===== config.mk =====
export PLATFORM = asap7
export DESIGN_NAME = shift_engine_flat
export DESIGN_NICKNAME = d
export VERILOG_FILES = /design/src/rtl/shift_if.sv /design/src/rtl/shift_engine.sv /design/src/flat_wrapper.sv
export SDC_FILE = /design/constraint.sdc
export NUM_CORES = 1
export LEC_CHECK = 0
export BUFFER_PORTS_ARGS = -buffer_cell BUFx2_ASAP7_75t_R
export CORE_ASPECT_RATIO = 1.1
export CORE_MARGIN = 2.5
export CORE_UTILIZATION = 50
export CORNER = TC
export CTS_CLUSTER_SIZE = 16
export DETAILED_ROUTE_END_ITERATION = 12
export PLACE_DENSITY = 0.77
export RECOVER_POWER = 50
export REMOVE_ABC_BUFFERS = 1
export SYNTH_ARGS = -nofsm -noshare
export SYNTH_HDL_FRONTEND = slang
export SYNTH_SLANG_ARGS = --single-unit

===== constraint.sdc =====
# times in ps, capacitances in fF
create_clock -name clk -period 231 [get_ports clk]
set_input_delay 23.1 -clock clk [delete_from_list [all_inputs] [get_ports clk]]
set_output_delay 23.1 -clock clk [all_outputs]
set_load 5 [all_outputs]

===== src/rtl/shift_if.sv =====
// Command/data bundle between a datapath master and shift_engine.
// The master drives commands and load data; the engine returns register state and burst handshake.
interface shift_if #(
    parameter int N = 8,
    parameter int S = 1
);
    logic [2:0]   mode;
    logic         start;
    logic         burst_dir;
    logic [N-1:0] parallel_in;
    logic [S-1:0] ser_in;
    logic [N-1:0] parallel_out;
    logic [S-1:0] ser_out;
    logic         busy;
    logic         done;

    modport master (
        output mode, start, burst_dir, parallel_in, ser_in,
        input  parallel_out, ser_out, busy, done
    );

    modport slave (
        input  mode, start, burst_dir, parallel_in, ser_in,
        output parallel_out, ser_out, busy, done
    );
endinterface


===== src/rtl/shift_engine.sv =====
// Universal S-bit-step shift register with manual modes and an autonomous N/S-cycle burst serializer.
// All outputs are registered; reset is synchronous and active high.
module shift_engine #(
    parameter int N = 8,
    parameter int S = 1
) (
    input  logic   clk,
    input  logic   rst,
    shift_if.slave bus
);
    localparam int STEPS = N / S;
    localparam int CW    = $clog2(STEPS + 1);

    generate
        if (N < 2 || S < 1 || S >= N || (N % S) != 0) begin : g_bad_params
            $error("shift_engine: need N >= 2, 1 <= S < N and N %% S == 0");
        end
    endgenerate

    typedef enum logic {IDLE, BURST} state_t;

    state_t       state;
    logic [CW-1:0] cnt;
    logic         dir_q;
    logic [N-1:0] po;
    logic [S-1:0] so;
    logic         busy_q;
    logic         done_q;

    assign bus.parallel_out = po;
    assign bus.ser_out      = so;
    assign bus.busy         = busy_q;
    assign bus.done         = done_q;

    // Candidate next values shared by manual modes and the burst path.
    logic [N-1:0] lsr, lsl, rotr, rotl, asr;
    logic [S-1:0] lo_bits, hi_bits;

    always_comb begin
        lsr     = {bus.ser_in, po[N-1:S]};
        lsl     = {po[N-S-1:0], bus.ser_in};
        rotr    = {po[S-1:0], po[N-1:S]};
        rotl    = {po[N-S-1:0], po[N-1:N-S]};
        asr     = {{S{po[N-1]}}, po[N-1:S]};
        lo_bits = po[S-1:0];
        hi_bits = po[N-1:N-S];
    end

    always_ff @(posedge clk) begin
        if (rst) begin
            state  <= IDLE;
            cnt    <= '0;
            dir_q  <= 1'b0;
            po     <= '0;
            so     <= '0;
            busy_q <= 1'b0;
            done_q <= 1'b0;
        end else begin
            done_q <= 1'b0;
            case (state)
                IDLE: begin
                    if (bus.start) begin
                        po     <= bus.parallel_in;
                        so     <= '0;
                        dir_q  <= bus.burst_dir;
                        cnt    <= CW'(STEPS);
                        busy_q <= 1'b1;
                        state  <= BURST;
                    end else begin
                        case (bus.mode)
                            3'b001: begin po <= lsr;             so <= lo_bits; end
                            3'b010: begin po <= lsl;             so <= hi_bits; end
                            3'b011: begin po <= bus.parallel_in; so <= '0;      end
                            3'b100: begin po <= rotr;            so <= lo_bits; end
                            3'b101: begin po <= rotl;            so <= hi_bits; end
                            3'b110: begin po <= asr;             so <= lo_bits; end
                            default: so <= '0;
                        endcase
                    end
                end
                BURST: begin
                    // dir_q = 1 streams LSB first (shift right), otherwise MSB first.
                    if (dir_q) begin
                        po <= lsr;
                        so <= lo_bits;
                    end else begin
                        po <= lsl;
                        so <= hi_bits;
                    end
                    cnt <= cnt - CW'(1);
                    if (cnt == CW'(1)) begin
                        busy_q <= 1'b0;
                        done_q <= 1'b1;
                        state  <= IDLE;
                    end
                end
                default: state <= IDLE;
            endcase
        end
    end
endmodule


===== src/flat_wrapper.sv =====
// flat-port wrapper written by rule: the top's interface ports become plain ports
module shift_engine_flat 
#(
    parameter int N = 8,
    parameter int S = 1
)
  (clk, rst, bus_mode, bus_start, bus_burst_dir, bus_parallel_in, bus_ser_in, bus_parallel_out, bus_ser_out, bus_busy, bus_done);
  shift_if #(.N(N), .S(S)) bus_i ();
  input  logic clk;
  input  logic rst;
  input wire logic [$bits(bus_i.mode)-1:0] bus_mode;
  input wire logic [$bits(bus_i.start)-1:0] bus_start;
  input wire logic [$bits(bus_i.burst_dir)-1:0] bus_burst_dir;
  input wire logic [$bits(bus_i.parallel_in)-1:0] bus_parallel_in;
  input wire logic [$bits(bus_i.ser_in)-1:0] bus_ser_in;
  output wire logic [$bits(bus_i.parallel_out)-1:0] bus_parallel_out;
  output wire logic [$bits(bus_i.ser_out)-1:0] bus_ser_out;
  output wire logic [$bits(bus_i.busy)-1:0] bus_busy;
  output wire logic [$bits(bus_i.done)-1:0] bus_done;
  assign bus_i.mode = bus_mode;
  assign bus_i.start = bus_start;
  assign bus_i.burst_dir = bus_burst_dir;
  assign bus_i.parallel_in = bus_parallel_in;
  assign bus_i.ser_in = bus_ser_in;
  assign bus_parallel_out = bus_i.parallel_out;
  assign bus_ser_out = bus_i.ser_out;
  assign bus_busy = bus_i.busy;
  assign bus_done = bus_i.done;
  shift_engine #(.N(N), .S(S)) u_core (.clk(clk), .rst(rst), .bus(bus_i));
endmodule

===== asap7_excerpts/config.mk =====
# From asap7/config.mk (excerpt)
# A value set with ?= is a default, which the design's own settings replace.
export DONT_USE_CELLS          = *x1p*_ASAP7* *xp*_ASAP7*
export DONT_USE_CELLS          += SDF* ICG*
export IO_PLACER_H             ?= M4
export IO_PLACER_V             ?= M5
export PLACE_DENSITY ?= 0.60
export MIN_ROUTING_LAYER       ?= M2
export MIN_CLK_ROUTING_LAYER   ?= M4
export MAX_ROUTING_LAYER       ?= M7

===== asap7_excerpts/tech.lef =====
# From asap7/lef/asap7_tech_1x_201209.lef (excerpt)
LAYER M2
  TYPE ROUTING ;
  DIRECTION HORIZONTAL ;
  WIDTH 0.018 ;
  PITCH 0.045 0.036 ;
END M2
LAYER M3
  TYPE ROUTING ;
  DIRECTION VERTICAL ;
  PITCH 0.036 ;
  WIDTH 0.018 ;
END M3
LAYER M4
  TYPE ROUTING ;
  DIRECTION HORIZONTAL ;
  PITCH 0.048 ;
  WIDTH 0.024 ;
END M4
LAYER M5
  TYPE ROUTING ;
  DIRECTION VERTICAL ;
  PITCH 0.048 ;
  WIDTH 0.024 ;
END M5
LAYER M6
  TYPE ROUTING ;
  DIRECTION HORIZONTAL ;
  PITCH 0.064 ;
  WIDTH 0.032 ;
END M6
LAYER M7
  TYPE ROUTING ;
  DIRECTION VERTICAL ;
  PITCH 0.064 ;
  WIDTH 0.032 ;
  TYPE ROUTING ;
  DIRECTION VERTICAL ;
END M7
# From asap7/lef/asap7sc7p5t_28_R_1x_220121a.lef (excerpt)
SITE asap7sc7p5t
  CLASS CORE ;
  SIZE 0.054 BY 0.270 ;
END asap7sc7p5t

===== asap7_excerpts/setRC.tcl =====
# From asap7/setRC.tcl (excerpt)
# Resistance in kohm and capacitance in fF, per um of wire. Final timing uses extracted values instead.
set_layer_rc -layer M2 -resistance 4.62311E-02 -capacitance 1.84542E-01
set_layer_rc -layer M3 -resistance 3.63251E-02 -capacitance 1.53955E-01
set_layer_rc -layer M4 -resistance 2.03083E-02 -capacitance 1.89434E-01
set_layer_rc -layer M5 -resistance 1.93005E-02 -capacitance 1.71593E-01
set_layer_rc -layer M6 -resistance 1.18619E-02 -capacitance 1.76146E-01
set_layer_rc -layer M7 -resistance 1.25311E-02 -capacitance 1.47030E-01
set_wire_rc -signal -resistance 3.23151E-02 -capacitance 1.73323E-01
set_wire_rc -clock -resistance 5.13971E-02 -capacitance 1.44549E-01

===== asap7_excerpts/cells.lib =====
/* Excerpt of the cell library that the flow read, with its values unchanged. It holds, for a
   selection of cell families, the type with the most instances after synthesis of the first run.
   Some cells of the worst setup path after synthesis of the first run are included. Some of that
   path's arcs have their delay table, with only the index points near the path's slews and loads.
   Of an arc's conditions, only those that set its delay on the path are kept. Further tables are
   examples, with their first few index points only. Units and nominal conditions, the same in each
   file, are given once. Everything else is left out. */
/* asap7/lib/NLDM/asap7sc7p5t_AO_RVT_TT_nldm_211120.lib.gz */
library (asap7sc7p5t_AO_RVT_TT_nldm_211120) {
  delay_model : table_lookup;
  capacitive_load_unit (1,ff);
  leakage_power_unit : "1pW";
  time_unit : "1ps";
  voltage_unit : "1V";
  input_threshold_pct_fall : 50;
  input_threshold_pct_rise : 50;
  nom_temperature : 25;
  nom_voltage : 0.7;
  output_threshold_pct_fall : 50;
  output_threshold_pct_rise : 50;
  slew_lower_threshold_pct_fall : 10;
  slew_lower_threshold_pct_rise : 10;
  slew_upper_threshold_pct_fall : 90;
  slew_upper_threshold_pct_rise : 90;
  operating_conditions (PVT_0P7V_25C) {
    process : 1;
    temperature : 25;
    voltage : 0.7;
  }
  lu_table_template (delay_template_7x7_x1) {
    variable_1 : input_net_transition;
    variable_2 : total_output_net_capacitance;
  }
  cell (AO21x1_ASAP7_75t_R) {
    area : 0.08748;
    leakage_power () {
      value : 121.333;
    }
    pin (Y) {
      direction : output;
      function : "(A1 * A2) + (B)";
    }
    pin (A1) {
      direction : input;
      capacitance : 0.556025;
      rise_capacitance : 0.556025;
      fall_capacitance : 0.547479;
    }
    pin (A2) {
      direction : input;
      capacitance : 0.57002;
      rise_capacitance : 0.57002;
      fall_capacitance : 0.56961;
    }
    pin (B) {
      direction : input;
      capacitance : 0.570737;
      rise_capacitance : 0.56451;
      fall_capacitance : 0.570737;
    }
  }
  cell (AO32x1_ASAP7_75t_R) {
    area : 0.11664;
    pin (Y) {
      direction : output;
      function : "(A1 * A2 * A3) + (B1 * B2)";
      timing () {
        related_pin : "A1";
        timing_sense : positive_unate;
        timing_type : combinational;
        when : "(A2 * A3 * B1 * !B2)";
        cell_rise (delay_template_7x7_x1) {
          index_1 ("10, 20");
          index_2 ("0.72, 1.44");
          values ( \
            "23.6547, 27.4155", \
            "26.7533, 30.5041" \
          );
        }
      }
    }
    pin (A1) {
      direction : input;
      capacitance : 0.502399;
      rise_capacitance : 0.498511;
      fall_capacitance : 0.502399;
    }
    pin (A2) {
      direction : input;
      capacitance : 0.416872;
      rise_capacitance : 0.416872;
      fall_capacitance : 0.413182;
    }
    pin (A3) {
      direction : input;
      capacitance : 0.465327;
      rise_capacitance : 0.465327;
      fall_capacitance : 0.461051;
    }
    pin (B1) {
      direction : input;
      capacitance : 0.443051;
      rise_capacitance : 0.443051;
      fall_capacitance : 0.443037;
    }
    pin (B2) {
      direction : input;
      capacitance : 0.401133;
      rise_capacitance : 0.401133;
      fall_capacitance : 0.395474;
    }
  }
}
/* asap7/lib/NLDM/asap7sc7p5t_INVBUF_RVT_TT_nldm_220122.lib.gz */
library (asap7sc7p5t_INVBUF_RVT_TT_nldm_211120) {
  lu_table_template (delay_template_7x7_x1) {
    variable_1 : input_net_transition;
    variable_2 : total_output_net_capacitance;
  }
  cell (BUFx2_ASAP7_75t_R) {
    area : 0.0729;
    pin (Y) {
      direction : output;
      function : "A";
      timing () {
        related_pin : "A";
        timing_sense : positive_unate;
        timing_type : combinational;
        cell_fall (delay_template_7x7_x1) {
          index_1 ("20, 40");
          index_2 ("5.76, 11.52");
          values ( \
            "32.0155, 41.7962", \
            "38.7057, 48.4234" \
          );
        }
      }
    }
    pin (A) {
      direction : input;
      capacitance : 0.534279;
      rise_capacitance : 0.534279;
      fall_capacitance : 0.53423;
    }
  }
  cell (INVx1_ASAP7_75t_R) {
    area : 0.04374;
    leakage_power () {
      value : 51.1588;
    }
    pin (Y) {
      direction : output;
      function : "!A";
    }
    pin (A) {
      direction : input;
      capacitance : 0.619928;
      rise_capacitance : 0.619928;
      fall_capacitance : 0.619647;
    }
  }
}
/* asap7/lib/NLDM/asap7sc7p5t_OA_RVT_TT_nldm_211120.lib.gz */
library (asap7sc7p5t_OA_RVT_TT_nldm_211120) {
  cell (OA21x2_ASAP7_75t_R) {
    area : 0.10206;
    leakage_power () {
      value : 177.822;
    }
    pin (Y) {
      direction : output;
      function : "(A1 * B) + (A2 * B)";
    }
    pin (A1) {
      direction : input;
      capacitance : 0.554684;
      rise_capacitance : 0.547145;
      fall_capacitance : 0.554684;
    }
    pin (A2) {
      direction : input;
      capacitance : 0.584891;
      rise_capacitance : 0.583924;
      fall_capacitance : 0.584891;
    }
    pin (B) {
      direction : input;
      capacitance : 0.572654;
      rise_capacitance : 0.572654;
      fall_capacitance : 0.565111;
    }
  }
}
/* asap7/lib/NLDM/asap7sc7p5t_SEQ_RVT_TT_nldm_220123.lib */
library (asap7sc7p5t_SEQ_RVT_TT_nldm_220123) {
  lu_table_template (delay_template_7x7) {
    variable_1 : input_net_transition;
    variable_2 : total_output_net_capacitance;
  }
  power_lut_template (passive_power_template_7x1) {
    variable_1 : input_transition_time;
  }
  cell (DFFHQNx1_ASAP7_75t_R) {
    area : 0.2916;
    leakage_power () {
      value : 229.737;
    }
    pin (QN) {
      direction : output;
      function : "IQN";
      timing () {
        related_pin : "CLK";
        timing_sense : non_unate;
        timing_type : rising_edge;
        cell_fall (delay_template_7x7) {
          index_1 ("5, 10, 20");
          index_2 ("0.72, 1.44, 2.88, 5.76");
          values ( \
            "45.3965, 50.6291, 58.9449, 71.3712", \
            "47.1353, 52.3665, 60.6831, 73.1098", \
            "50.4067, 55.6394, 63.9543, 76.3841" \
          );
        }
      }
    }
    pin (CLK) {
      direction : input;
      capacitance : 0.474736;
      rise_capacitance : 0.474467;
      fall_capacitance : 0.474736;
      internal_power () {
        when : "(!D * !QN)";
        fall_power (passive_power_template_7x1) {
          index_1 ("5, 10");
          values ( \
            "0.573837, 0.570405" \
          );
        }
      }
    }
    pin (D) {
      direction : input;
      capacitance : 0.558822;
      rise_capacitance : 0.558822;
      fall_capacitance : 0.555706;
    }
    ff (IQN,IQNN) {
      clocked_on : "CLK";
      next_state : "!D";
    }
  }
}
/* asap7/lib/NLDM/asap7sc7p5t_SIMPLE_RVT_TT_nldm_211120.lib.gz */
library (asap7sc7p5t_SIMPLE_RVT_TT_nldm_211120) {
  lu_table_template (delay_template_7x7_x1) {
    variable_1 : input_net_transition;
    variable_2 : total_output_net_capacitance;
  }
  cell (AND2x2_ASAP7_75t_R) {
    area : 0.08748;
    leakage_power () {
      value : 149.786;
    }
    pin (Y) {
      direction : output;
      function : "(A * B)";
      timing () {
        related_pin : "B";
        timing_sense : positive_unate;
        timing_type : combinational;
        cell_rise (delay_template_7x7_x1) {
          index_1 ("5, 10, 20, 40");
          index_2 ("1.44, 2.88");
          values ( \
            "19.3874, 22.9997", \
            "21.042, 24.6474", \
            "24.0901, 27.6689", \
            "29.1856, 32.8519" \
          );
        }
      }
    }
    pin (A) {
      direction : input;
      capacitance : 0.483326;
      rise_capacitance : 0.483326;
      fall_capacitance : 0.470103;
    }
    pin (B) {
      direction : input;
      capacitance : 0.526322;
      rise_capacitance : 0.526025;
      fall_capacitance : 0.526322;
    }
  }
  cell (NAND2x1_ASAP7_75t_R) {
    area : 0.08748;
    pin (Y) {
      direction : output;
      function : "(!A) + (!B)";
      timing () {
        related_pin : "A";
        timing_sense : negative_unate;
        timing_type : combinational;
        cell_rise (delay_template_7x7_x1) {
          index_1 ("20, 40");
          index_2 ("1.44, 2.88, 5.76, 11.52");
          values ( \
            "18.7545, 24.5881, 36.0576, 58.8838", \
            "25.3203, 32.1452, 43.7216, 66.2966" \
          );
        }
      }
    }
    pin (A) {
      direction : input;
      capacitance : 0.990183;
      rise_capacitance : 0.990183;
      fall_capacitance : 0.953971;
    }
    pin (B) {
      direction : input;
      capacitance : 0.990331;
      rise_capacitance : 0.988843;
      fall_capacitance : 0.990331;
    }
  }
}

Yosys cells after proc, flatten, opt, wreduce, memory -nomap -nowiden
Cells that the tools add are included.

Input bits: 16. Memories: 0. Output and inout port bits: 11. Bits in writable memories: 0. Word-level logic and storage cells: 45. Register bits: 17. Latch bits: 0. Bits in read-only memories: 0.

Eq/ne operators: 12. Bitwise logic cells: 1. Order comparisons: 0. Add/subtract/negate cells: 1. Mux-type cells: 17. Reduce and logical (&&, ||, !) cells: 6. Multiply operators: 0. Div/mod/pow operators: 0. Shifts and indexed selects: 0.

Operator list (count): one-hot mux 8 bit (6 select lines) (1); two-way mux 8 bit (2); one-hot mux 8 bit (2 select lines) (1); == test 3 bit (second input constant) (3); != test 8 bit (second input constant) (1); one-hot mux 1 bit (2 select lines) (4); one-hot mux 4 bit (2 select lines) (1); two-way mux 1 bit (7); != test 7 bit (second input constant) (1); == test 3 x 2 -> 1 bit (second input constant) (2); AND reduction 2 bit (3); == test 4 x 1 -> 1 bit (second input constant) (1); two-way mux 4 bit (1); != test 2 bit (second input constant) (2); OR reduction 2 bit (2); subtractor 4 x 1 -> 4 bit (second input constant) (1); == test 3 x 1 -> 1 bit (second input constant) (1); != test 3 bit (second input constant) (1); OR reduction 3 bit (1); NOT 1 bit (1).

Depth between registers and ports, before layout
Gate-level depths: netlist of the first run.

Depth in word-level cells: 5. Mapped depth: 6. Gate-level depth less buffers: 5.

Worst setup path after synthesis of the first run
No wires, ideal clock.

Path kind: register to register. Start point: reg u_core.state. End point: reg u_core.po[6], in the netlist u_core.bus.parallel_out[6]. Required time: 210.3 ps. Buffers on the path: 1. Slack: 3.2 ps. Library setup time: 20.7 ps. Stages on the path, launching flop included: 6. Data arrival time: 207.1 ps. Clock period less this slack: 227.8 ps. Path through: DFFHQNx1 > BUFx2 > NAND2x1 > AO21x1 > AND2x2 > AO32x1.

Cells in the longest elaborated chain, start to end: 2. Elaborated cells between the ends (all ways): 3. Those cells by class: eq/ne (1); mux (1); bitwise (1).

RTL lines: start, declared (line shift_engine.sv:22) `state_t state;`; start signal, assigned (line shift_engine.sv:51) `state <= IDLE;`; start signal, assigned (line shift_engine.sv:68) `state <= BURST;`; start signal, assigned (line shift_engine.sv:94) `state <= IDLE;`; NOT 1 bit (line shift_engine.sv:60) `case (state)`; != test 8 bit (no source line) / one-hot mux 8 bit (2 select lines) (equally long branches); end signal, assigned (line shift_engine.sv:63) `po <= bus.parallel_in;`; end signal, assigned (line shift_engine.sv:71) `3'b001: begin po <= lsr; so <= lo_bits; end`; end signal, assigned (line shift_engine.sv:72) `3'b010: begin po <= lsl; so <= hi_bits; end`; end, declared (line shift_engine.sv:25) `logic [N-1:0] po;`.

Parallel ways exist; a longest one is shown, timed or not. A chain may end at the register's enable or synchronous reset.

Final worst setup path of the first run
Start point: reg u_core.dir_q. End point: reg u_core.po[0], in the netlist u_core.bus.parallel_out[0].

Cells in the longest elaborated chain, start to end: 2.

RTL lines: start, declared (line shift_engine.sv:24) `logic dir_q;`; start signal, assigned (line shift_engine.sv:65) `dir_q <= bus.burst_dir;`; two-way mux 8 bit (line shift_engine.sv:83) `if (dir_q) begin`; one-hot mux 8 bit (2 select lines) (line shift_engine.sv:60); end signal, assigned (line shift_engine.sv:63); end signal, assigned (line shift_engine.sv:84) `po <= lsr;`; end signal, assigned (line shift_engine.sv:87) `po <= lsl;`.

Every way passes these cells.

Use of the excerpt's cells after synthesis of the first run
Cells by type: INVx1 (count 23, area 1.006 um^2); AND2x2 (count 19, area 1.662 um^2); DFFHQNx1 (count 17, area 4.957 um^2); AO21x1 (count 14, area 1.225 um^2); OA21x2 (count 9, area 0.919 um^2); NAND2x1 (count 9, area 0.787 um^2); AO32x1 (count 6, area 0.700 um^2); BUFx2 (count 4, area 0.292 um^2); types not in the excerpt (20) (count 59, area 7.319 um^2); total (count 160, area 18.867 um^2).

Slew, load and delay along the worst setup path after synthesis of the first run
No wires, ideal clock.

Path kind: register to register. Clock arrival at the launching flip-flop: 0.0 ps.

Arc by arc: DFFHQNx1 (timing arc CLK -> QN, transitions rise -> fall, slew at the input 0.0 ps, output load 2.11 fF, arc delay 52.7 ps, arrival at the output 52.7 ps); BUFx2 (timing arc A -> Y, transitions fall -> fall, slew at the input 29.6 ps, output load 6.98 fF, arc delay 37.3 ps, arrival at the output 90.0 ps); NAND2x1 (timing arc A -> Y, transitions fall -> rise, slew at the input 27.9 ps, output load 5.46 fF, arc delay 37.9 ps, arrival at the output 127.9 ps); AO21x1 (timing arc B -> Y, transitions rise -> rise, slew at the input 56.1 ps, output load 1.50 fF, arc delay 28.3 ps, arrival at the output 156.2 ps); AND2x2 (timing arc B -> Y, transitions rise -> rise, slew at the input 17.7 ps, output load 2.49 fF, arc delay 26.0 ps, arrival at the output 182.2 ps); AO32x1 (timing arc A1 -> Y, transitions rise -> rise, slew at the input 16.7 ps, output load 0.56 fF, arc delay 24.9 ps, arrival at the output 207.1 ps).

Data arrival time: 207.1 ps. Required time: 210.3 ps. Slack: 3.2 ps.

==> qor.txt, run 1 <==
Tmin final = 224 ps
Final period util = 0.970
Core Region = 35.9 µm²
NumNets Final = 214
Yosys cell types = 28
fraction of layout cells with a size suffix above 1 = 0.482
total routed wirelength = 439 µm
TritonCTS clock tree = done
post-place setup slack = -3.24 ps
WS Path Type = reg2reg
register area = 4.99 µm²
CP cell instances = BUFx6f, OR2x2, AO21x1, OA211x2, AOI221x1
Worst Hold Depth = 3
Crit. End Element = register
Arr. time, crit path = 256 ps
DRT Pass-1 Iters = 2
startpoint types = register
crit-path max FO = 9
status = finished, final reports clean
final worst-path setup slack = 7.03 ps
Hold Path End = u_core.cnt[1]$_SDFFE_PP0P_
DIE WIDTH = 10.9 µm
total congestion overflow = 0
vias in the first global route = 1,436
design internal power = 0.000204 W
CTS Buffer Depth = 2
Seq pwr share = 0.365
# setup viols final = 0
cell row count = 23
multi-input logic area = 12.0 µm²
Clk pwr share = 0.296
cell taking the most area after synthesis = DFFHQNx1
Fill cells = 189
postcts setup bufs = 0
top post-synthesis cells by count = INVx1 (23), AND2x2 (19), DFFHQNx1 (17)
WL/cell = 1.81 µm
H-tree Lvls = 1
latest clock arrival within the worst-skew pair = 48 ps
Port Buffer Count = 26
Fin. Hold Viols = 0
critical path data required time = 263 ps
synth top area cells = DFFHQNx1 (26%), AND2x2 (8.8%), AOI221x1 (7.6%), AO21x1 (6.5%), INVx1 (5.3%)
ANT cells = 0
r2r endpoint = u_core.bus.parallel_out[0]$_SDFFE_PP0P_
first-pass GRT wire length = 686 µm
P_sw = 0.0000943 W
FF+latch count, synth = 17
max-cap viol count = 0
worst path bufs/invs = 1
post-route cell area = 23.4 µm²
Initial Util = 0.526
Sw Share = 0.317
drt initial violations = 22
async set-reset flop share out of synthesis = 0
Slew headroom = 0.806
final max-slew violation count = 0
R2R depth = 5
clock sink count = 17
Comb power frac = 0.339
YS warnings = 1
Mapped Cells = 160
f_max = 4460 MHz
min-delay src = rst
aggregate global-route resource usage = 0.0414
vias per inst = 6.48
DP Area = 22.4 µm²
number of remaining DRC errors = 0
routed via count = 1,575
cell leakage power = 19.1 nW
biggest cell delay along the critical path = 84 ps
top cell type's share of synthesized area = 0.263
CP Depth = 5
Routed Antenna Nets = 0
die height = 11.4 µm
total CTS buffers = 3
RePlAce Congestion = 0.489
die area = 124 µm²
Critical R2R Launch = u_core.dir_q$_SDFFE_PP0P_
Detail Placement HPWL = 364 µm
post-synth design cell area = 18.9 µm²
largest net degree at the start of global routing = 13
worst slew pin tran = 62.0 ps
clk_skew = 5.07 ps
P per Cell Area = 12,800 mW/mm²
Root Driver = BUFx2
mean post-synth cell area = 0.118 µm²
RSZ-0062 raised after global routing = false
peak supply drop = 0.0113 V
area grow syn2layout = 23.8%
cell family with most CP delay = flip-flops
prevailing post-synth register cell = DFFHQNx1
most repeated cell in the gate-level netlist after synthesis = INVx1
CTS clock-pin slew for the worst setup and hold paths = 36 ps
Reg2Reg Setup Slack = 7 ps
IO Count = 27
worst hold path class = in2reg
Seq/Total Area, Yosys = 0.263
CP max-delay cell = DFFHQNx2
-- what timing repair did --
action,CTS,global route
setup endpoints to repair,5,8
gates cloned,0,0
gates resized for setup,2,3
hold buffers,1,1
pin swaps,0,1
endpoints found under the hold margin,4,1
-- per-stage QoR --
step | TNS, ps | hold slack [ps] | std cells | total power (W) | util
floorplan | -36.5 | 17.8 | 152 | 0.000181 | -
global placement | 0 | 52.6 | 237 | 0.000211 | 0.625
detailed placement | -7.31 | 53.7 | 237 | 0.000212 | 0.625
CTS | 0 | 1.89 | 242 | 0.000297 | 0.647
global route | 0 | 10.6 | 243 | 0.000306 | 0.651
finish | 0 | 10.7 | 243 | 0.000298 | 0.651
-- kinds of logic (layout without fill, tap and decap cells) --
| family | count (synthesis) | in the layout | synth area share |
|---|---|---|---|
| buffers and inverters | 32 | 69 | 0.102 |
| DFF | 17 | 17 | 0.263 |
| and+or+nand+nor | 57 | 57 | 0.271 |
| xor gates and xnor gates | 1 | 1 | 0.00850 |
| AOI/OAI and AO/OA | 53 | 53 | 0.355 |
-- metal layers --
| metal | wire length, µm | global-route usage |
|---|---|---|
| M4 | 35 | 0.00852 |
| M7 | 0 | 0 |
| M3 | 213 | 0.0820 |
| M2 | 160 | 0.0857 |
| M5 | 30 | 0.0244 |
| M6 | 0 | 0 |
-- how the worst max path moves through the flow --
stage	from	endpoint
floorplan	u_core.state$_SDFF_PP0_	u_core.cnt[3]$_SDFFE_PP0P_
detailed placement	u_core.state$_SDFF_PP0_	u_core.bus.parallel_out[2]$_SDFFE_PP0P_
finish	u_core.dir_q$_SDFFE_PP0P_	u_core.bus.parallel_out[0]$_SDFFE_PP0P_
global route	u_core.state$_SDFF_PP0_	u_core.bus.parallel_out[4]$_SDFFE_PP0P_
CTS	u_core.dir_q$_SDFFE_PP0P_	u_core.bus.parallel_out[0]$_SDFFE_PP0P_
global placement	u_core.state$_SDFF_PP0_	u_core.bus.parallel_out[6]$_SDFFE_PP0P_
-- sequential cells by signal, summed over array words and instances (netlist names) --
signal                   flops
u_core.state                 1
u_core.bus.ser_out           1
u_core.bus.done              1
u_core.bus.parallel_out      8
u_core.dir_q                 1
u_core.cnt                   4
u_core.bus.busy              1
-- power by group through the flow --
stage                     combinational, W  sequential [W]  clock [W]
after global placement           0.0000988        0.000112          0
after global routing              0.000106        0.000109  0.0000906
after CTS                         0.000101        0.000109  0.0000876
final                             0.000101        0.000109  0.0000882
after detailed placement          0.000100        0.000112          0
after floorplan                  0.0000690        0.000112          0
-- final cells by class --
class                      instances  area share
clock buffer                       4      0.0281
multi-input combinational        111       0.516
tap                               46      0.0574
timing repair buffer              41       0.137
sequential                        17       0.213
inverter                          24      0.0481
-- cells in the final DEF, fill, tap and decap left out --
| master | netlist | routed |
|---|---|---|
| DFFHQNx1 | 17 | 15 |
| INVx1 | 23 | 22 |
| XNOR2x2 | 1 | 1 |
| INVx5 | 1 | 1 |
| BUFx3 | 1 | 10 |
| OA222x2 | 1 | 1 |
| NAND2x2 | 0 | 1 |
| OAI21x1 | 2 | 2 |
| DFFHQNx2 | 0 | 2 |
| NOR2x1 | 5 | 5 |
| AOI221x1 | 7 | 7 |
| AO21x1 | 14 | 14 |
| AO32x1 | 6 | 6 |
| BUFx24 | 0 | 1 |
| OA31x2 | 1 | 1 |
| AND4x2 | 1 | 1 |
| AND5x1 | 1 | 1 |
| OR3x1 | 7 | 7 |
| INVx2 | 0 | 1 |
| OR4x1 | 2 | 2 |
| AND3x1 | 3 | 3 |
| OA21x2 | 9 | 9 |
| AOI211x1 | 5 | 5 |
| OR3x2 | 1 | 1 |
| OR2x2 | 8 | 8 |
| OR2x4 | 1 | 1 |
| AOI21x1 | 5 | 5 |
| BUFx2 | 4 | 33 |
| NAND2x1 | 9 | 8 |
| BUFx6f | 3 | 1 |
| OA211x2 | 3 | 3 |
| AND2x2 | 19 | 19 |
-- worst reg2reg max path, delay by kind of cell, from the launching register on --
| family | cells | stage delay [ps] |
|---|---|---|
| flip-flops | 1 | 84 |
| AO/OA/AOI/OAI | 3 | 71 |
| buffers and inverters | 1 | 30 |
| AND/OR/NAND/NOR | 1 | 23 |
Power figures use the tool's default switching activity.
==> run 2: changes to the inputs <==
--- a/config.mk
+++ b/config.mk
@@ -13,7 +13,7 @@
 export CTS_CLUSTER_SIZE = 16
 export DETAILED_ROUTE_END_ITERATION = 12
 export PLACE_DENSITY = 0.77
-export RECOVER_POWER = 50
+export RECOVER_POWER = 100
 export REMOVE_ABC_BUFFERS = 1
 export SYNTH_ARGS = -nofsm -noshare
 export SYNTH_HDL_FRONTEND = slang
==> qor.txt, run 2 (synthesis gave the netlist of run 1 again) <==
status = finished, final reports clean
biggest cell delay along the critical path = 84 ps
max layer used = M5
RePlAce Congestion = 0.489
max reg flops = 8
# setup viols final = 0
total CTS buffers = 3
worst hold margin = 10.7 ps
vias in the first global route = 1,436
f_max = 4460 MHz
peak supply drop = 0.0113 V
final max-slew violation count = 0
CP max-delay cell = DFFHQNx2
drt initial violations = 17
commonest cells after routing, fill and taps aside = BUFx2 (35), INVx1 (22), AND2x2 (19), DFFHQNx1 (15), AO21x1 (14)
Seq pwr share = 0.366
design internal power = 0.000203 W
cell row count = 23
WS Path Type = reg2reg
NumNets Final = 214
CTS clock-pin slew for the worst setup and hold paths = 36 ps
CTS Buffer Depth = 2
final core utilization = 0.650
WL M3 = 212 µm
routed via count = 1,573
Fin. Hold Viols = 0
Port Buffer Count = 26
max-cap viol count = 0
Crit. End Element = register
Detail Placement HPWL = 364 µm
startpoint types = register
Sw Share = 0.317
clk_skew = 5.30 ps
fraction of layout cells with a size suffix above 1 = 0.482
Final period util = 0.970
CP cell instances = BUFx6f, OR2x2, AO21x1, OA211x2, AOI221x1
die height = 11.4 µm
Clk pwr share = 0.296
Core Region = 35.9 µm²
cell leakage power = 19.0 nW
IO Count = 27
number of remaining DRC errors = 0
M2 WL = 161 µm
DR WL M4 = 32 µm
Slew headroom = 0.808
Tmin final = 224 ps
total congestion overflow = 0
aggregate global-route resource usage = 0.0414
Comb power frac = 0.338
H-tree Lvls = 1
first-pass GRT wire length = 686 µm
WL/cell = 1.80 µm
clock sink count = 17
commonest non-fill, non-tap cell in the layout = BUFx2
latest clock arrival within the worst-skew pair = 48 ps
setup TNS = 0 ps
critical path data required time = 263 ps
total routed wirelength = 438 µm
Initial Util = 0.526
die area = 124 µm²
TritonCTS clock tree = done
worst hold path class = in2reg
register area = 4.99 µm²
P per Cell Area = 12,700 mW/mm²
multi-input logic area = 12.0 µm²
postcts setup bufs = 0
RSZ-0062 raised after global routing = false
Root Driver = BUFx2
area grow syn2layout = 23.6%
DRT Pass-1 Iters = 2
vias per inst = 6.47
DIE WIDTH = 10.9 µm
Arr. time, crit path = 256 ps
Routed Antenna Nets = 0
ANT cells = 0
worst slew pin tran = 61.5 ps
Fill cells = 190
largest net degree at the start of global routing = 13
crit-path max FO = 9
P_sw = 0.0000942 W
## run 2: what timing repair did
| item | CTS | global route |
|---|---|---|
| hold buffers | 1 | 1 |
| endpoints found under the hold margin | 4 | 1 |
| pin swaps | 0 | 1 |
| endpoints found under the setup margin | 5 | 8 |
| gates cloned | 0 | 0 |
| gates resized for setup | 2 | 3 |
## run 2: path summary, 6_finish.rpt
| kind | from | to | slack (ps) | cells after the start |
|---|---|---|---|---|
| setup reg to reg | u_core.dir_q$_SDFFE_PP0P_ | u_core.bus.parallel_out[0]$_SDFFE_PP0P_ | 7 | 5 |
| setup / recovery | u_core.dir_q$_SDFFE_PP0P_ | u_core.bus.parallel_out[0]$_SDFFE_PP0P_ | 7 | 5 |
| hold reg to reg | u_core.bus.busy$_SDFFE_PP0P_ | u_core.bus.busy$_SDFFE_PP0P_ | 58 | 1 |
| hold / removal | rst | u_core.cnt[1]$_SDFFE_PP0P_ | 11 | 3 |
## run 2: stage by stage
step           cells  total power, W  cell area, µm²  worst slack (ps)
2_1_floorplan    152        0.000181            18.1             -14.5
3_3_place_gp     237        0.000211            22.4              2.83
3_5_place_dp     237        0.000212            22.4             -3.24
4_1_cts          242        0.000297            23.2             0.695
5_1_grt          243        0.000305            23.3             0.745
6_report         243        0.000297            23.3              7.00
## run 2: final cells by class
cell class / instances / share of cell area
Tap cell: 46 / 0.0575
Timing Repair Buffer: 41 / 0.136
Multi-Input combinational cell: 111 / 0.516
Sequential cell: 17 / 0.214
Clock buffer: 4 / 0.0281
Inverter: 24 / 0.0481
## run 2: metal layers
metal  global-route usage  up-vias
M7                      0        -
M4                0.00852       22
M5                 0.0244        0
M6                      0        0
M2                 0.0857      827
M1                      -      632
M3                 0.0820       92
## run 2: power groups by stage
stage / sequential, W / clock [W] / combinational [W]
2_1_floorplan: 0.000112 / 0 / 0.0000690
3_5_place_dp: 0.000112 / 0 / 0.000100
6_report: 0.000109 / 0.0000880 / 0.000101
3_3_place_gp: 0.000112 / 0 / 0.0000988
5_1_grt: 0.000109 / 0.0000906 / 0.000105
4_1_cts: 0.000109 / 0.0000876 / 0.000101
## run 2: worst max-delay path, delay by kind of cell (launching register included)
| kind | cells | cell delay (ps) |
|---|---|---|
| buffers and inverters | 1 | 29 |
| flip-flops | 1 | 84 |
| AND/OR/NAND/NOR | 1 | 23 |
| AO/OA/AOI/OAI | 3 | 71 |
==> run 3: changes to the inputs <==
--- a/config.mk
+++ b/config.mk
@@ -8,11 +8,11 @@
 export BUFFER_PORTS_ARGS = -buffer_cell BUFx2_ASAP7_75t_R
 export CORE_ASPECT_RATIO = 1.1
 export CORE_MARGIN = 2.5
-export CORE_UTILIZATION = 50
+export CORE_UTILIZATION = 56
 export CORNER = TC
 export CTS_CLUSTER_SIZE = 16
 export DETAILED_ROUTE_END_ITERATION = 12
-export PLACE_DENSITY = 0.77
+export PLACE_DENSITY = 0.81
 export RECOVER_POWER = 100
 export REMOVE_ABC_BUFFERS = 1
 export SYNTH_ARGS = -nofsm -noshare
==> constraint.sdc (replaced) <==
# times in ps, capacitances in fF
create_clock -name clk -period 230 [get_ports clk]
set_input_delay 23 -clock clk [delete_from_list [all_inputs] [get_ports clk]]
set_output_delay 23 -clock clk [all_outputs]
set_load 5 [all_outputs]
==> qor.txt, run 3 (synthesis gave the netlist of run 1 again) <==
total power = 0.000270 W
# setup viols final = 0
RSZ-0062 raised after global routing = false
Cells after DPL = 234
worst slew pin tran = 61.0 ps
f_max = 4470 MHz
commonest non-fill, non-tap cell in the layout = BUFx2
biggest cell delay along the critical path = 81 ps
area grow syn2layout = 21.6%
die height = 11.1 µm
first-pass GRT wire length = 699 µm
Arr. time, crit path = 259 ps
WL/cell = 1.81 µm
CTS clock-pin slew for the worst setup and hold paths = 33 ps
Initial Util = 0.610
P per Cell Area = 11,800 mW/mm²
Core Region = 30.9 µm²
Root Driver = BUFx2
Crit. End Element = register
worst hold path class = in2reg
startpoint types = register
peak supply drop = 0.00905 V
Tmin final = 224 ps
die area = 117 µm²
cell family with most CP delay = flip-flops
total congestion overflow = 0
Detail Placement HPWL = 370 µm
WS Path Type = reg2reg
CP cell instances = BUFx3, OR2x2, AO21x1, OA211x2, AOI221x1
Reg2Reg Setup Slack = 6 ps
critical path data required time = 265 ps
vias per inst = 6.47
final max-slew violation count = 0
DP Area = 22.4 µm²
clk_skew = 5.02 ps
cell row count = 21
max-cap viol count = 0
max reg flops = 8
Port Buffer Count = 26
fraction of layout cells with a size suffix above 1 = 0.482
ANT cells = 0
total CTS buffers = 3
commonest cells after routing, fill and taps aside = BUFx2 (34), INVx1 (22), AND2x2 (19), DFFHQNx1 (15), AO21x1 (14)
largest net degree at the start of global routing = 13
drt initial violations = 30
TritonCTS clock tree = done
postcts setup bufs = 0
Fin. Hold Viols = 0
crit-path max FO = 8
CP max-delay cell = DFFHQNx2
IO Count = 27
Final period util = 0.973
H-tree Lvls = 1
register area = 4.99 µm²
post-route cell area = 22.9 µm²
latest clock arrival within the worst-skew pair = 46 ps
number of remaining DRC errors = 0
aggregate global-route resource usage = 0.0459
worst path bufs/invs = 1
cell leakage power = 18.5 nW
Fill cells = 154
Slew headroom = 0.810
routed via count = 1,546
CTS Buffer Depth = 2
total routed wirelength = 432 µm
final core utilization = 0.742
Routed Antenna Nets = 0
clock sink count = 17
DRT Pass-1 Iters = 4
NumNets Final = 214
multi-input logic area = 12.0 µm²
status = finished, final reports clean
DIE WIDTH = 10.5 µm
vias in the first global route = 1,486
worst hold margin = 2.73 ps
RePlAce Congestion = 0.500
fin cells = 239
## run 3: where the power goes
| part | internal (W) | total, W | switching (W) |
|---|---|---|---|
| logic | 0.0000485 | 0.000100 | 0.0000519 |
| registers | 0.0000987 | 0.000109 | 0.0000105 |
| clock network | 0.0000316 | 0.0000604 | 0.0000288 |
| total | 0.000179 | 0.000270 | 0.0000911 |
## run 3: per-layer routing
| layer | up-vias | wire length (µm) | global-route usage |
|---|---|---|---|
| M1 | 632 | - | - |
| M6 | 0 | 0 | 0 |
| M2 | 800 | 148 | 0.0910 |
| M7 | - | 0 | 0 |
| M5 | 0 | 28 | 0.0260 |
| M4 | 17 | 41 | 0.0127 |
| M3 | 97 | 213 | 0.0926 |
## run 3: timing repair
| item | CTS | global route |
|---|---|---|
| gates cloned | 0 | 0 |
| endpoints found under the setup margin | 5 | 5 |
| gates resized for setup | 2 | 2 |
| endpoints found under the hold margin | 3 | 0 |
| hold buffers | 1 | 0 |
## run 3: worst paths after layout
path,from,to,depth (start not counted)
hold / removal,bus_burst_dir,u_core.dir_q$_SDFFE_PP0P_,2
setup / recovery,u_core.dir_q$_SDFFE_PP0P_,u_core.bus.parallel_out[0]$_SDFFE_PP0P_,5
hold reg to reg,u_core.bus.busy$_SDFFE_PP0P_,u_core.bus.busy$_SDFFE_PP0P_,1
setup reg to reg,u_core.dir_q$_SDFFE_PP0P_,u_core.bus.parallel_out[0]$_SDFFE_PP0P_,5
## run 3: layout make-up
type                            instances  area share
Multi-Input combinational cell        111       0.525
Sequential cell                        17       0.217
Timing Repair Buffer                   41       0.137
Tap cell                               42      0.0534
Inverter                               24      0.0490
Clock buffer                            4      0.0184
## run 3: through the flow
stage	TNS, ps	setup WS (ps)
floorplan	-43.4	-15.5
global placement	0	4.98
detailed placement	0	1.90
CTS	0	3.78
global route	0	0.327
finish	0	6.14
